## config.mk

```make
export PLATFORM = asap7
export DESIGN_NAME = nand_share_arb_flat
export DESIGN_NICKNAME = d
export VERILOG_FILES = /design/src/rtl/nand_share_arb_pkg.sv /design/src/rtl/nand_share_arb_if.sv /design/src/rtl/nand_share_arb_nand_word.sv /design/src/rtl/nand_share_arb.sv /design/src/flat_wrapper.sv
export SDC_FILE = /design/constraint.sdc
export NUM_CORES = 1
export LEC_CHECK = 0
export ABC_AREA = 0
export ABC_CLOCK_PERIOD_IN_PS = 660
export BUFFER_PORTS_ARGS = -buffer_cell BUFx2_ASAP7_75t_R
export CELL_PAD_IN_SITES_DETAIL_PLACEMENT = 0
export CELL_PAD_IN_SITES_GLOBAL_PLACEMENT = 1
export CORE_AREA = 1 1 18.2 9.9
export CORNER = TC
export DETAILED_ROUTE_END_ITERATION = 7
export DIE_AREA = 0 0 19.2 10.9
export GPL_TIMING_DRIVEN = 0
export PLACE_DENSITY_LB_ADDON = 0.1
export SYNTH_ARGS = -nofsm -noshare
export SYNTH_HDL_FRONTEND = slang
export SYNTH_SLANG_ARGS = --single-unit
```

## constraint.sdc

```tcl
# times in ps, capacitances in fF
create_clock -name clk -period 660 [get_ports clk]
set_input_delay 33 -clock clk [delete_from_list [all_inputs] [get_ports clk]]
set_output_delay 33 -clock clk [all_outputs]
set_load 0.5 [all_outputs]
```

## src/rtl/nand_share_arb_pkg.sv

```systemverilog
// ---------------------------------------------------------------------------
// nand_arb_pkg
// Shared definitions for the NAND-sharing arbiter slice:
//   - state_t      : sequencer states (IDLE, EXEC, DONE)
//   - DEFAULT_N    : default requester count
//   - DEFAULT_WIDTH: default operand/result width
//   - rr_pick      : round-robin winner search, modulo n, for up to 8 requesters
// ---------------------------------------------------------------------------
package nand_arb_pkg;

  localparam int DEFAULT_N     = 4;
  localparam int DEFAULT_WIDTH = 16;
  localparam int MAX_N         = 8;

  typedef enum logic [1:0] {
    IDLE = 2'd0,
    EXEC = 2'd1,
    DONE = 2'd2
  } state_t;

  // Search starts one past the previous winner and wraps modulo n, so the
  // previous winner is the last candidate considered. Returns 'last' when no
  // request is pending; callers qualify the result with |req.
  function automatic logic [2:0] rr_pick(input logic [7:0] req,
                                         input logic [2:0] last,
                                         input logic [3:0] n);
    logic [2:0] win;
    logic       found;
    logic [3:0] idx;
    win   = last;
    found = 1'b0;
    for (int k = 1; k <= MAX_N; k++) begin
      // last < n and k <= n, so one conditional subtract is a full modulo.
      idx = {1'b0, last} + 4'(k);
      if (idx >= n) begin
        idx = idx - n;
      end else begin
        idx = idx;
      end
      if ((4'(k) <= n) && !found && req[idx[2:0]]) begin
        win   = idx[2:0];
        found = 1'b1;
      end else begin
        found = found;
      end
    end
    return win;
  endfunction

endpackage

```

## src/rtl/nand_share_arb_if.sv

```systemverilog
// ---------------------------------------------------------------------------
// nand_share_arb_if
// Request/response bundle between N requesters and the shared NAND arbiter.
//   req_valid/req_a/req_b : per-requester operand handshake (slice i*WIDTH)
//   req_ready             : per-requester accept, at most one bit high
//   rsp_valid/rsp_id/rsp_data/rsp_ready : common tagged response channel
// Modports: master = requester/consumer side, slave = arbiter side.
// ---------------------------------------------------------------------------
interface nand_share_arb_if
  import nand_arb_pkg::*;
#(
  parameter int N     = DEFAULT_N,
  parameter int WIDTH = DEFAULT_WIDTH,
  parameter int IDW   = $clog2(N)
);

  logic [N-1:0]       req_valid;
  logic [N*WIDTH-1:0] req_a;
  logic [N*WIDTH-1:0] req_b;
  logic [N-1:0]       req_ready;
  logic               rsp_valid;
  logic [IDW-1:0]     rsp_id;
  logic [WIDTH-1:0]   rsp_data;
  logic               rsp_ready;

  modport master (
    output req_valid, req_a, req_b, rsp_ready,
    input  req_ready, rsp_valid, rsp_id, rsp_data
  );

  modport slave (
    input  req_valid, req_a, req_b, rsp_ready,
    output req_ready, rsp_valid, rsp_id, rsp_data
  );

endinterface

```

## src/rtl/nand_share_arb_nand_word.sv

```systemverilog
// ---------------------------------------------------------------------------
// nand_word
// WIDTH-bit bitwise NAND built from single-bit NAND cells; this is the one
// shared evaluation unit behind the arbiter.
//   a, b : operands
//   y    : ~(a & b)
// nand_bit is the single-bit cell it is assembled from.
// ---------------------------------------------------------------------------
module nand_bit (
  input  logic a,
  input  logic b,
  output logic y
);
  assign y = ~(a & b);
endmodule

module nand_word #(
  parameter int WIDTH = 16
) (
  input  logic [WIDTH-1:0] a,
  input  logic [WIDTH-1:0] b,
  output logic [WIDTH-1:0] y
);

  for (genvar i = 0; i < WIDTH; i++) begin : g_bit
    nand_bit u_nand_bit (
      .a (a[i]),
      .b (b[i]),
      .y (y[i])
    );
  end

endmodule

```

## src/rtl/nand_share_arb.sv

```systemverilog
// ---------------------------------------------------------------------------
// nand_share_arb
// Round-robin arbiter/sequencer sharing one WIDTH-bit NAND unit among N
// requesters. One operation in flight: accept (IDLE) -> evaluate (EXEC) ->
// present response (DONE) until consumed.
//   clk : rising-edge clock
//   rst : synchronous active-high reset, wins over every state
//   bus : nand_share_arb_if.slave (request handshakes + tagged response)
// req_ready is combinational from state, req_valid and last grant; all
// response outputs come straight from registers.
// ---------------------------------------------------------------------------
module nand_share_arb
  import nand_arb_pkg::*;
#(
  parameter int N     = DEFAULT_N,
  parameter int WIDTH = DEFAULT_WIDTH,
  parameter int IDW   = $clog2(N)
) (
  input  logic            clk,
  input  logic            rst,
  nand_share_arb_if.slave bus
);

  localparam logic [IDW-1:0] LAST_RST = IDW'(N - 1);

  state_t           state_r;
  logic [IDW-1:0]   last_grant_r;
  logic [IDW-1:0]   id_r;
  logic [WIDTH-1:0] op_a_r;
  logic [WIDTH-1:0] op_b_r;
  logic [WIDTH-1:0] rsp_data_r;
  logic             rsp_valid_r;

  logic [7:0]       req_pad_s;
  logic             any_req_s;
  logic [IDW-1:0]   winner_s;
  logic [N-1:0]     req_ready_s;
  logic [WIDTH-1:0] sel_a_s;
  logic [WIDTH-1:0] sel_b_s;
  logic [WIDTH-1:0] nand_y_s;

  // Round-robin winner and the winner's operand slices.
  always_comb begin
    req_pad_s = 8'(bus.req_valid);
    any_req_s = |bus.req_valid;
    winner_s  = IDW'(rr_pick(req_pad_s, 3'(last_grant_r), 4'(N)));
    sel_a_s   = bus.req_a[winner_s*WIDTH +: WIDTH];
    sel_b_s   = bus.req_b[winner_s*WIDTH +: WIDTH];
  end

  // Accept strobe: only in IDLE, only to the winner, never during reset.
  always_comb begin
    req_ready_s = {N{1'b0}};
    if (!rst && (state_r == IDLE) && any_req_s) begin
      req_ready_s[winner_s] = 1'b1;
    end else begin
      req_ready_s = {N{1'b0}};
    end
  end

  nand_word #(
    .WIDTH (WIDTH)
  ) u_nand_word (
    .a (op_a_r),
    .b (op_b_r),
    .y (nand_y_s)
  );

  // Sequencer: accept, evaluate, hold response until consumed.
  always_ff @(posedge clk) begin
    if (rst) begin
      state_r      <= IDLE;
      last_grant_r <= LAST_RST;
      id_r         <= {IDW{1'b0}};
      op_a_r       <= {WIDTH{1'b0}};
      op_b_r       <= {WIDTH{1'b0}};
      rsp_data_r   <= {WIDTH{1'b0}};
      rsp_valid_r  <= 1'b0;
    end else begin
      case (state_r)
        IDLE: begin
          if (any_req_s) begin
            op_a_r       <= sel_a_s;
            op_b_r       <= sel_b_s;
            id_r         <= winner_s;
            last_grant_r <= winner_s;
            state_r      <= EXEC;
          end else begin
            state_r      <= IDLE;
          end
        end
        EXEC: begin
          rsp_data_r  <= nand_y_s;
          rsp_valid_r <= 1'b1;
          state_r     <= DONE;
        end
        DONE: begin
          if (bus.rsp_ready) begin
            rsp_valid_r <= 1'b0;
            state_r     <= IDLE;
          end else begin
            state_r     <= DONE;
          end
        end
        default: begin
          rsp_valid_r <= 1'b0;
          state_r     <= IDLE;
        end
      endcase
    end
  end

  assign bus.req_ready = req_ready_s;
  assign bus.rsp_valid = rsp_valid_r;
  assign bus.rsp_id    = id_r;
  assign bus.rsp_data  = rsp_data_r;

endmodule

```

## src/flat_wrapper.sv

```systemverilog
// flat-port wrapper written by rule: the top's interface ports become plain ports
module nand_share_arb_flat import nand_arb_pkg::*;
#(
  parameter int N     = DEFAULT_N,
  parameter int WIDTH = DEFAULT_WIDTH,
  parameter int IDW   = $clog2(N)
)
  (clk, rst, bus_req_valid, bus_req_a, bus_req_b, bus_rsp_ready, bus_req_ready, bus_rsp_valid, bus_rsp_id, bus_rsp_data);
  nand_share_arb_if #(.N(N), .WIDTH(WIDTH), .IDW(IDW)) bus_i ();
  input  logic clk;
  input  logic rst;
  input wire logic [$bits(bus_i.req_valid)-1:0] bus_req_valid;
  input wire logic [$bits(bus_i.req_a)-1:0] bus_req_a;
  input wire logic [$bits(bus_i.req_b)-1:0] bus_req_b;
  input wire logic [$bits(bus_i.rsp_ready)-1:0] bus_rsp_ready;
  output wire logic [$bits(bus_i.req_ready)-1:0] bus_req_ready;
  output wire logic [$bits(bus_i.rsp_valid)-1:0] bus_rsp_valid;
  output wire logic [$bits(bus_i.rsp_id)-1:0] bus_rsp_id;
  output wire logic [$bits(bus_i.rsp_data)-1:0] bus_rsp_data;
  assign bus_i.req_valid = bus_req_valid;
  assign bus_i.req_a = bus_req_a;
  assign bus_i.req_b = bus_req_b;
  assign bus_i.rsp_ready = bus_rsp_ready;
  assign bus_req_ready = bus_i.req_ready;
  assign bus_rsp_valid = bus_i.rsp_valid;
  assign bus_rsp_id = bus_i.rsp_id;
  assign bus_rsp_data = bus_i.rsp_data;
  nand_share_arb #(.N(N), .WIDTH(WIDTH), .IDW(IDW)) u_core (.clk(clk), .rst(rst), .bus(bus_i));
endmodule
```

* Word level (Yosys, flattened, before mapping) *
Index checks and enable logic that the tools add are counted.
W data, S select, Z words.

cells by class
  bitwise logic cells = 33
  equal/unequal tests = 3
  add/sub/neg operators = 8
  mux-type cells = 27
  reduce and logical (&&, ||, !) cells = 14
  order comparisons = 10
  shifts and indexed selects = 2

operators with widths
  operator               count
  $shiftx A64 B7 Y16     2
  $not A1 Y1             17
  $and A1 B1 Y1          16
  $ge A4 B3 Y1 const B   4
  $lt A3 B4 Y1 const B   4
  $bmux W1 S3            4
  $mux W3                4
  $sub A3 B3 Y3 const B  4
  $mux W1                10
  $mux W2                5
  $add A2 B2 Y3 const B  2
  $logic_and A1 B1 Y1    6
  $pmux W2 S3            1
  $add A2 B3 Y4 const B  1
  $logic_not A1 Y1       4
  $mux W4                1
  $reduce_and A2 Y1      2
  $reduce_or A4 Y1       1
  $add A2 B1 Y3 const B  1
  $lt A2 B3 Y1 const B   1
  $pmux W1 S3            1
  $demux W1 S2           1
  $eq A2 B1 Y1 const B   1
  $eq A2 B2 Y1 const B   1
  other kinds (3)        3

storage, ports and cells
  output and inout port bits = 23
  register bits after elaboration = 55
  input bits = 135

* Longest topological paths before layout *
Gate-level depths: netlist of run 1.

  depth in word-level cells = 20
  mapped depth = 9
  depth with buffers taken out = 6

* Cells and area by module *
A second synthesis of run 1 with hierarchy kept.

unflattened totals
  cell total of the unflattened synthesis = 443
  area, all modules = 52.969 µm²

modules (own cells, without submodules)
  module          cells each  seq. area each (µm²)  area an instance (µm²)  instances
  nand_share_arb  427         16.038                50.636                  1
  nand_bit        1           0.000                 0.146                   16

* Worst setup path after synthesis of run 1 *
OpenSTA, ideal clock, no wires.

  path kind = flip-flop to flip-flop
  start point = register u_core.last_grant_r[1]
  end point = register u_core.op_a_r[9]
  required time = 653.2 ps
  setup time = 6.8 ps
  cell stages (with the launch flop) = 9
  clock period less this slack = 316.4 ps
  setup slack = 343.6 ps
  buffers on the path = 2
  arrival time = 309.6 ps
  cells stage by stage = DFFHQNx1 INVx3 OA211x2 OR4x1 BUFx6f BUFx12f AND3x1 OR4x1 OA211x2

between the ends
  word-level cells in the longest chain between the ends = 16
  elaborated cells on any way between the ends = 38
  those cells by class = add/sub (8); order compare (4); shift (1); mux (19); reduce/logical (6)

ends and longest elaborated chain
  what                                                  line                                                text
  start: declaration                                    nand_share_arb.sv:27                                logic [IDW-1:0] last_grant_r;
  start signal: assignment                              nand_share_arb.sv:86                                last_grant_r <= winner_s;
  $add A2 B1 Y3                                         nand_share_arb_pkg.sv:34                            idx = {1'b0, last} + 4'(k);
  $ge A4 B3 Y1 / $sub A3 B3 Y3 (equally long branches)  nand_share_arb_pkg.sv:35, nand_share_arb_pkg.sv:36
  $mux W3                                               nand_share_arb_pkg.sv:35                            if (idx >= n) begin
  $bmux W1 S3                                           nand_share_arb_pkg.sv:40                            if ((4'(k) <= n) && !found && req[idx[2:0]]) begin
  $mux W1 (implied by the code)                         nand_share_arb_pkg.sv:40
  $mux W1                                               nand_share_arb_pkg.sv:40
  $logic_not A1 Y1                                      nand_share_arb_pkg.sv:40
  $logic_and A1 B1 Y1                                   nand_share_arb_pkg.sv:40
  $mux W1                                               nand_share_arb_pkg.sv:40
  $logic_not A1 Y1                                      nand_share_arb_pkg.sv:40
  $logic_and A1 B1 Y1                                   nand_share_arb_pkg.sv:40
  $mux W1                                               nand_share_arb_pkg.sv:40
  $logic_not A1 Y1                                      nand_share_arb_pkg.sv:40
  $logic_and A1 B1 Y1                                   nand_share_arb_pkg.sv:40
  $mux W2 (*)                                           nand_share_arb_pkg.sv:40
  $shiftx A64 B7 Y16 (*)                                nand_share_arb.sv:47                                sel_a_s = bus.req_a[winner_s*WIDTH +: WIDTH];
  end signal: assignment                                nand_share_arb.sv:75                                op_a_r <= {WIDTH{1'b0}};
  end signal: assignment                                nand_share_arb.sv:83                                op_a_r <= sel_a_s;
  end: declaration                                      nand_share_arb.sv:29                                logic [WIDTH-1:0] op_a_r;

Every way passes the cells marked *; elsewhere a longest branch is shown, timed or not. The select of a mux whose other input is x is not followed.
A chain may end at the register's enable or synchronous reset.

* Worst setup path in the final report of run 1 *
  start point = register u_core.last_grant_r[1]
  end point = output port bus_req_ready[1]

between the ends
  word-level cells in the longest chain between the ends = 20
  elaborated cells on any way between the ends = 43
  those cells by class = add/sub (8); order compare (6); mux (22); reduce/logical (7)

ends and longest elaborated chain
  what                                                                       line                                                text
  $add A2 B1 Y3                                                              nand_share_arb_pkg.sv:34
  $ge A4 B3 Y1 / $sub A3 B3 Y3 (equally long branches)                       nand_share_arb_pkg.sv:35, nand_share_arb_pkg.sv:36
  $mux W3                                                                    nand_share_arb_pkg.sv:35
  $bmux W1 S3                                                                nand_share_arb_pkg.sv:40
  $mux W1 (implied by the code)                                              nand_share_arb_pkg.sv:40
  $mux W1                                                                    nand_share_arb_pkg.sv:40
  $logic_not A1 Y1                                                           nand_share_arb_pkg.sv:40
  $logic_and A1 B1 Y1                                                        nand_share_arb_pkg.sv:40
  [... 4 more ...]                                                           n/a
  $logic_not A1 Y1                                                           nand_share_arb_pkg.sv:40
  $logic_and A1 B1 Y1                                                        nand_share_arb_pkg.sv:40
  $mux W2 (*)                                                                nand_share_arb_pkg.sv:40
  $lt A2 B3 Y1 (implied by the code) / $ge A2 B1 Y1 (equally long branches)  nand_share_arb.sv:55                                req_ready_s[winner_s] = 1'b1;
  $logic_and A1 B1 Y1 (implied by the code)                                  nand_share_arb.sv:55
  $mux W1 (implied by the code)                                              nand_share_arb.sv:55
  $demux W1 S2 (*)                                                           nand_share_arb.sv:55
  $mux W4 (*)                                                                nand_share_arb.sv:54                                if (!rst && (state_r == IDLE) && any_req_s) begin
  end: declaration                                                           flat_wrapper.sv:16                                  output wire logic [$bits(bus_i.req_ready)-1:0] bus_req_ready;

Marks and branches as above.

==> impl_metrics.ini, run 1 <==
[place]
routabilityCongestion = 0.5941
port_buffers = 154
place_inst = 620
hpwl_um = 1398

[floorplanning]
die_y_um = 10.90
die_x_um = 19.20
coreArea_sq_um = 148.4
ios = 158
rows = 32
start_util = 0.3238
die_area_sq_um = 209.3

[setup_path]
end_kind = output pin
critPathKind = reg -> out
worstPathRequired_ps = 627
crit_fanout = 10
crit_path_start_kind = flip-flop
cp.arrival_ps = 342

[power]
power_leakage_nw = 51.74
power_density_mw_per_mm2 = 5637
ir_drop_v = 0.001403

[sta]
period_minus_slack_ps = 375.1
setup_violations = 0
worst_slew_pin_slew_ps = 75.96
post-route-period-util = 0.5684
fmax_mhz = 2666
hold_violations = 0
rsz0062_at_grt = no
slew_headroom = 0.7626
setup_tns_ps = 0
drv_slew = 0
fin_skew_ps = 4.053

[detailed_routing]
drc_errors = 0
drt-pass1-iter-count = 4
via_count = 4958
final_antenna_net_count = 0
finalWirelength_um = 1719
drt_iter0_markers = 184
wl_per_cell_um = 2.729
viasPerCell = 7.870

[grt]
grt_pass1_wl_um = 2446
first_global_vias = 4365
grt_overflow_total = 0
grtUsageTotal = 0.09578
grt_max_degree = 17

[clock_tree]
cts.sinks = 55
cts.repair.resized = 0
clockRootBuffer = BUFx4
clk_pin_slew_ps = 30
cts_max_level = 2
hold_buffers = 2
cts_setup_buffers = 0
clk_path_buf_depth = 2
tritoncts = done
cts_buffers = 5
clk-insertion-delay-late_ps = 59

[logic_synthesis]
synth_seq_area_share = 0.3338
syn_avg_cell_area_sq_um = 0.1195
yosys_register_bits = 55
synthAdderAreaFrac = 0
synth_top_cells_by_area = DFFHQNx1 33%, AND3x1 12%, OA211x2 12%, AO32x1 7.8%, OR4x1 6.4%
syn-num-nets = 537
syn_inst = 402
synth-warning-count = 1
synth_cell_types = 26
synth_area_sq_um = 48.04
yosysTopAreaCellShare = 0.3338
synth_xor_area_frac = 0
synth_area_leader_cell = DFFHQNx1
yosys.area_share.simple = 0.2759
synth_compound_area_frac = 0.2628
synth_comb_area_leader = simple AND/OR/NAND/NOR gates

[hold_path]
hold_path.class = in -> reg

[finish]
fin_cells = 630
layout.nets = 700
mostFrequentLayoutCells = 190 x BUFx2, 67 x AND3x1, 55 x DFFHQNx1, 54 x INVx1, 50 x OA211x2
drive_above_1_share = 0.4823
final_common_cell = BUFx2
area_growth_syn_to_layout_pct = 30.11
antennaDiodeCount = 0

[run_status]
outcome = complete, no violations

[job]
drv_cap = 0
## sequential cells by signal, summed over array words and instances (netlist names)
signal and cells:
u_core.bus.rsp_valid 1, u_core.op_b_r 16, u_core.last_grant_r 2, u_core.bus.rsp_data 16, u_core.op_a_r 16, u_core.state_r 2
u_core.bus.rsp_id 2
## final timing paths
kind                                            start                              to  slack [ps]  cells after the start
setup / recovery  u_core.last_grant_r[1]$_SDFFE_PP1P_                bus_req_ready[1]         285                      6
hold reg to reg         u_core.op_a_r[3]$_SDFFE_PP0P_   u_core.op_a_r[3]$_SDFFE_PP0P_          62                      1
hold / removal                          bus_req_b[28]  u_core.op_b_r[12]$_SDFFE_PP0P_         0.2                      3
setup reg to reg  u_core.last_grant_r[1]$_SDFFE_PP1P_   u_core.op_b_r[7]$_SDFFE_PP0P_         292                      7
## metal layers
metal | vias to the layer above | GRT usage | routed length [um]
M7 | - | 0 | 0
M6 | 0 | 0 | 0
M5 | 0 | 0.03281 | 85
M4 | 88 | 0.05147 | 247
M3 | 425 | 0.1272 | 564
M2 | 2626 | 0.2670 | 821
M1 | 1819 | - | -
## Yosys cell counts
library cell  number
INVx4              1
BUFx2             33
OA211x2           50
DFFHQNx1          55
AO221x2            1
INVx1             54
BUFx3              2
BUFx12f            2
OR4x1             30
AND3x1            67
AO32x1            32
OR3x1             20
OA21x2             2
AO21x1             9
INVx3              1
AO22x1             1
BUFx6f             3
INVx2              1
AOI21x1            3
AND2x2            10
NAND2x1            8
AND4x1             1
NOR2x2             2
NOR2x1             6
OR2x2              1
AOI221x1           7
## metrics by stage
step	hold slack, ps	util	cell area (sq um)	power [mW]	setup WS (ps)
after detailed placement	60.44	0.4120	61.13	0.2873	305.7
after global placement	59.81	0.4120	61.13	0.2869	303.1
after CTS	0.6091	0.4213	62.50	0.3520	288.2
after global routing	1.773	0.4213	62.50	0.3628	278.1
final	0.2367	0.4213	62.50	0.3523	284.9
after floorplan	45.76	-	48.04	0.2451	343.6
## worst max-delay path, cell delays in order, from the launching register on
cell and delay (ps):
DFFHQNx1 80, BUFx3 41, OR3x1 31, OA211x2 36, AO32x1 45, AND2x2 29, BUFx2 18
## cells by family after synthesis
logic type	after synthesis
compound gates	105
buf+inv	97
flops	55
simple gates	145
## power by group
part / switching, mW / internal (mW) / total [mW]
registers: 0.00860 / 0.123 / 0.131
logic: 0.0771 / 0.0762 / 0.153
clock network: 0.0310 / 0.0367 / 0.0677
total: 0.117 / 0.236 / 0.352
## layout make-up
type                    instances  area, sq um
multi-input cells             250        25.88
well taps                      64        1.866
inverters                      57        2.581
plain buffers                  40        3.543
fillers                       789        85.86
flip-flops and latches         55        16.04
repair buffers                156        11.37
clock buffers                   8        1.225
Note: power is estimated with default switching activity, not from simulation.
==> run 2, diff against run 1 <==
ABC_CLOCK_PERIOD_IN_PS = 379   (was 660)
clock period = 379 ps   (was 660 ps; I/O delays follow)
==> impl_metrics.ini, run 2 (synthesis gave the netlist of run 1 again) <==
[place]
hpwl_um = 1398
port_buffers = 154
place_ws_ps = 24.74
routabilityCongestion = 0.5941

[floorplanning]
coreArea_sq_um = 148.4
die_area_sq_um = 209.3
start_util = 0.3238
rows = 32
die_y_um = 10.90
ios = 158
die_x_um = 19.20

[setup_path]
slowest_stage = DFFHQNx1
crit_path_start = u_core.last_grant_r[1]$_SDFFE_PP1P_
regToRegStartpoint = u_core.last_grant_r[1]$_SDFFE_PP1P_
crit_path_cell_trace = BUFx3, OR3x1, AND4x1, BUFx2, AO32x1, OR4x1, OA211x2
cp_num_buf_inv = 2
max_stage_delay_ps = 80
crit_fanout = 10
end_kind = flip-flop
critPathKind = reg -> reg
path_delay_family = simple AND/OR/NAND/NOR gates
worstPathRequired_ps = 436
cp.arrival_ps = 424
crit_path_start_kind = flip-flop

[clock_tree]
clk_path_buf_depth = 2
cts_buffers = 5
cts_max_level = 2
clk-insertion-delay-late_ps = 59
cts_setup_buffers = 0
clockRootBuffer = BUFx4
clk_pin_slew_ps = 29
hold_buffers = 13
cts.repair.resized = 0
cts.sinks = 55
tritoncts = done

[sta]
fmax_mhz = 2727
worst_slew_pin_slew_ps = 73.51
hold_ws_ps = 7.424
fin_skew_ps = 4.037
period_minus_slack_ps = 366.7
rsz0062_at_grt = no
drv_slew = 0
final.setup.worst_slack_ps = 12.26
slew_headroom = 0.7703
post-route-period-util = 0.9676
setup_tns_ps = 0
hold_violations = 0
setup_violations = 0

[detailed_routing]
via_count = 4978
drc_errors = 0
final_antenna_net_count = 0
drt_iter0_markers = 175
drt-pass1-iter-count = 3
viasPerCell = 7.766
finalWirelength_um = 1729
wl_per_cell_um = 2.697

[grt]
first_global_vias = 4445
grtUsageTotal = 0.09668
grt_pass1_wl_um = 2473
grt_max_degree = 17
grt_overflow_total = 0

[finish]
layout.nets = 711
mostFrequentLayoutCells = 201 x BUFx2, 67 x AND3x1, 55 x DFFHQNx1, 54 x INVx1, 50 x OA211x2
area_growth_syn_to_layout_pct = 31.78
antennaDiodeCount = 0
final_common_cell = BUFx2
drive_above_1_share = 0.4922

[job]
drv_cap = 0

[power]
ir_drop_v = 0.002445
power_leakage_nw = 52.55
power_mw = 0.6181
power_density_mw_per_mm2 = 9763

[hold_path]
holdCritStartpoint = rst
hold_path.class = in -> reg

[run_status]
outcome = complete, no violations
run 2: cell count changes in the layout (fill, tap and decap cells not counted):
cell   change
BUFx2     +11
run 2: worst paths after layout:
kind                            cells after the start  slack, ps                             endpoint
worst min register to register                      2         75  u_core.bus.rsp_data[1]$_SDFFE_PP0P_
worst max-delay path                                7         12        u_core.op_b_r[7]$_SDFFE_PP0P_
worst min-delay path                                3          7  u_core.last_grant_r[0]$_SDFFE_PP1P_
worst max register to register                      7         12        u_core.op_b_r[7]$_SDFFE_PP0P_
run 2: metrics by stage:
step,util,area [sq um],instances
after detailed placement,0.4120,61.13,620
after CTS,0.4267,63.31,641
final,0.4267,63.31,641
after global routing,0.4267,63.31,641
after global placement,0.4120,61.13,620
after floorplan,-,48.04,402
run 2: routing by layer:
layer / part of all wire / vias up / wire, um / track usage
M1: - / 1841 / - / -
M2: 0.48 / 2632 / 823 / 0.2679
M3: 0.33 / 415 / 571 / 0.1300
M4: 0.14 / 90 / 247 / 0.05147
M5: 0.050 / 0 / 87 / 0.03340
M6: 0 / 0 / 0 / 0
M7: 0 / - / 0 / 0
run 2: area by class of cell:
class / count / area, sq um
Buffer: 40 / 3.543
Clock buffer: 8 / 1.225
Fill cell: 800 / 85.06
Inverter: 57 / 2.581
Multi-Input combinational cell: 250 / 25.88
Sequential cell: 55 / 16.04
Tap cell: 64 / 1.866
Timing Repair Buffer: 167 / 12.17
run 2: worst register-to-register path, stage delays in order, from the launching register on:
cell and delay, ps:
DFFHQNx1 80, BUFx3 42, OR3x1 31, AND4x1 40
BUFx2 46, AO32x1 41, OR4x1 44, OA211x2 41
run 2: where the power goes:
part           switching [mW]  total (mW)  leakage, nW  internal [mW]
registers              0.0150       0.229         12.5          0.214
logic                   0.135       0.272         38.4          0.136
clock network          0.0542       0.118         1.69         0.0639
total                   0.205       0.618         52.6          0.414
==> run 3, diff against run 2 <==
GPL_TIMING_DRIVEN = unset   (was 0)
==> impl_metrics.ini, run 3 (synthesis gave the netlist of run 1 again) <==
[power]
ir_drop_v = 0.002529
power_density_mw_per_mm2 = 9624
power_leakage_nw = 50.70

[setup_path]
crit_path_start_kind = flip-flop
end_kind = flip-flop
crit_path_cell_trace = INVx3, OA211x2, OR4x1, BUFx6f, AND3x1, OR4x1, OA211x2
path_delay_family = simple AND/OR/NAND/NOR gates
cp_num_buf_inv = 2
critPathKind = reg -> reg
max_stage_delay_ps = 91
cp.arrival_ps = 433
slowest_stage = DFFHQNx1
crit_fanout = 58
worstPathRequired_ps = 437

[finish]
area_growth_syn_to_layout_pct = 28.10
drive_above_1_share = 0.4721
layout.nets = 689
antennaDiodeCount = 0
fin_util = 0.4148
fill_cells = 813
register_area_sq_um = 16.04
multi_input_area_sq_um = 25.88
mostFrequentLayoutCells = 172 x BUFx2, 67 x AND3x1, 55 x DFFHQNx1, 54 x INVx1, 50 x OA211x2
final_common_cell = BUFx2

[grt]
grt_overflow_total = 0
first_global_vias = 4324
grt_pass1_wl_um = 2377
grt_max_degree = 59
grtUsageTotal = 0.09125

[floorplanning]
ios = 158
rows = 32
die_area_sq_um = 209.3
coreArea_sq_um = 148.4
start_util = 0.3238
die_x_um = 19.20
die_y_um = 10.90

[sta]
final.setup.worst_slack_ps = 4.151
worst_slew_pin_slew_ps = 172.0
period_minus_slack_ps = 374.8
slew_headroom = 0.4625
fin_skew_ps = 3.931
drv_slew = 0
fmax_mhz = 2668
setup_violations = 0
post-route-period-util = 0.9890
rsz0062_at_grt = no
setup_tns_ps = 0
hold_violations = 0

[place]
place_ws_ps = 19.88
port_buffers = 157
routabilityCongestion = 0.5836
hpwl_um = 1266

[clock_tree]
cts_setup_buffers = 0
cts_max_level = 2
clk_path_buf_depth = 2
clockRootBuffer = BUFx4
clk_pin_slew_ps = 31
tritoncts = done
cts.repair.resized = 0
cts.sinks = 55
cts_buffers = 5
clk-insertion-delay-late_ps = 60

[detailed_routing]
drt_iter0_markers = 158
drt-m2-wl_um = 797
drc_errors = 0
dr_wl_m4_um = 219
final_antenna_net_count = 0
viasPerCell = 7.680
via_count = 4754
wl_m3_um = 529
finalWirelength_um = 1623
wl_per_cell_um = 2.622
drt-pass1-iter-count = 4

[job]
drv_cap = 0

[hold_path]
hold_path.class = in -> reg

[run_status]
outcome = complete, no violations
==> run 3: cell type report <==
type | instances | share of cell area
Clock buffer | 7 | 0.01658
Clock inverter | 1 | 0.001895
Inverter | 57 | 0.04193
Multi-Input combinational cell | 250 | 0.4205
Sequential cell | 55 | 0.2606
Tap cell | 64 | 0.03032
Timing Repair Buffer | 185 | 0.2281
==> run 3: per-layer routing <==
| layer | track usage | share of wire | up-vias |
|---|---|---|---|
| M6 | 0 | 0 | 0 |
| M4 | 0.04845 | 0.13 | 84 |
| M1 | - | - | 1797 |
| M3 | 0.1203 | 0.33 | 365 |
| M2 | 0.2573 | 0.49 | 2508 |
| M7 | 0 | 0 | - |
| M5 | 0.02984 | 0.047 | 0 |
==> run 3: power breakdown <==
part	internal (mW)	switching, mW	total (mW)	leakage [nW]
clock	0.0548	0.0572	0.112	1.53
sequential	0.214	0.0175	0.231	12.5
combinational	0.127	0.122	0.249	36.7
==> run 3: metrics by stage <==
step | power, mW | instances | hold slack [ps] | cell area [sq um]
2_1_floorplan | 0.4268 | 402 | 31.71 | 48.04
3_3_place_gp | 0.4824 | 597 | 44.61 | 59.38
3_5_place_dp | 0.4814 | 597 | 44.90 | 59.38
4_1_cts | 0.5936 | 619 | 8.633 | 61.54
5_1_grt | 0.6130 | 619 | 8.453 | 61.54
6_report | 0.5923 | 619 | 10.86 | 61.54
==> run 3: path summary, 6_finish.rpt <==
path,start,endpoint,slack (ps),cells after the start
min reg2reg,u_core.bus.rsp_data[14]$_SDFFE_PP0P_,u_core.bus.rsp_data[14]$_SDFFE_PP0P_,75,2
max,u_core.last_grant_r[1]$_SDFFE_PP1P_,u_core.op_a_r[6]$_SDFFE_PP0P_,4,7
max reg2reg,u_core.last_grant_r[1]$_SDFFE_PP1P_,u_core.op_a_r[6]$_SDFFE_PP0P_,4,7
min,bus_req_a[35],u_core.op_a_r[3]$_SDFFE_PP0P_,11,5
==> run 3: what timing repair did <==
action,4_1_cts,5_1_grt
endpoints found under the setup margin,0,0
hold endpoints to repair,5,0
hold buffers,14,0
==> run 3: worst register-to-register path, delay by kind of cell (launching register included) <==
family	cells	stage delay [ps]
AND/OR/NAND/NOR	3	143
flip-flops	1	91
AO/OA/AOI/OAI	2	86
buffers and inverters	2	55
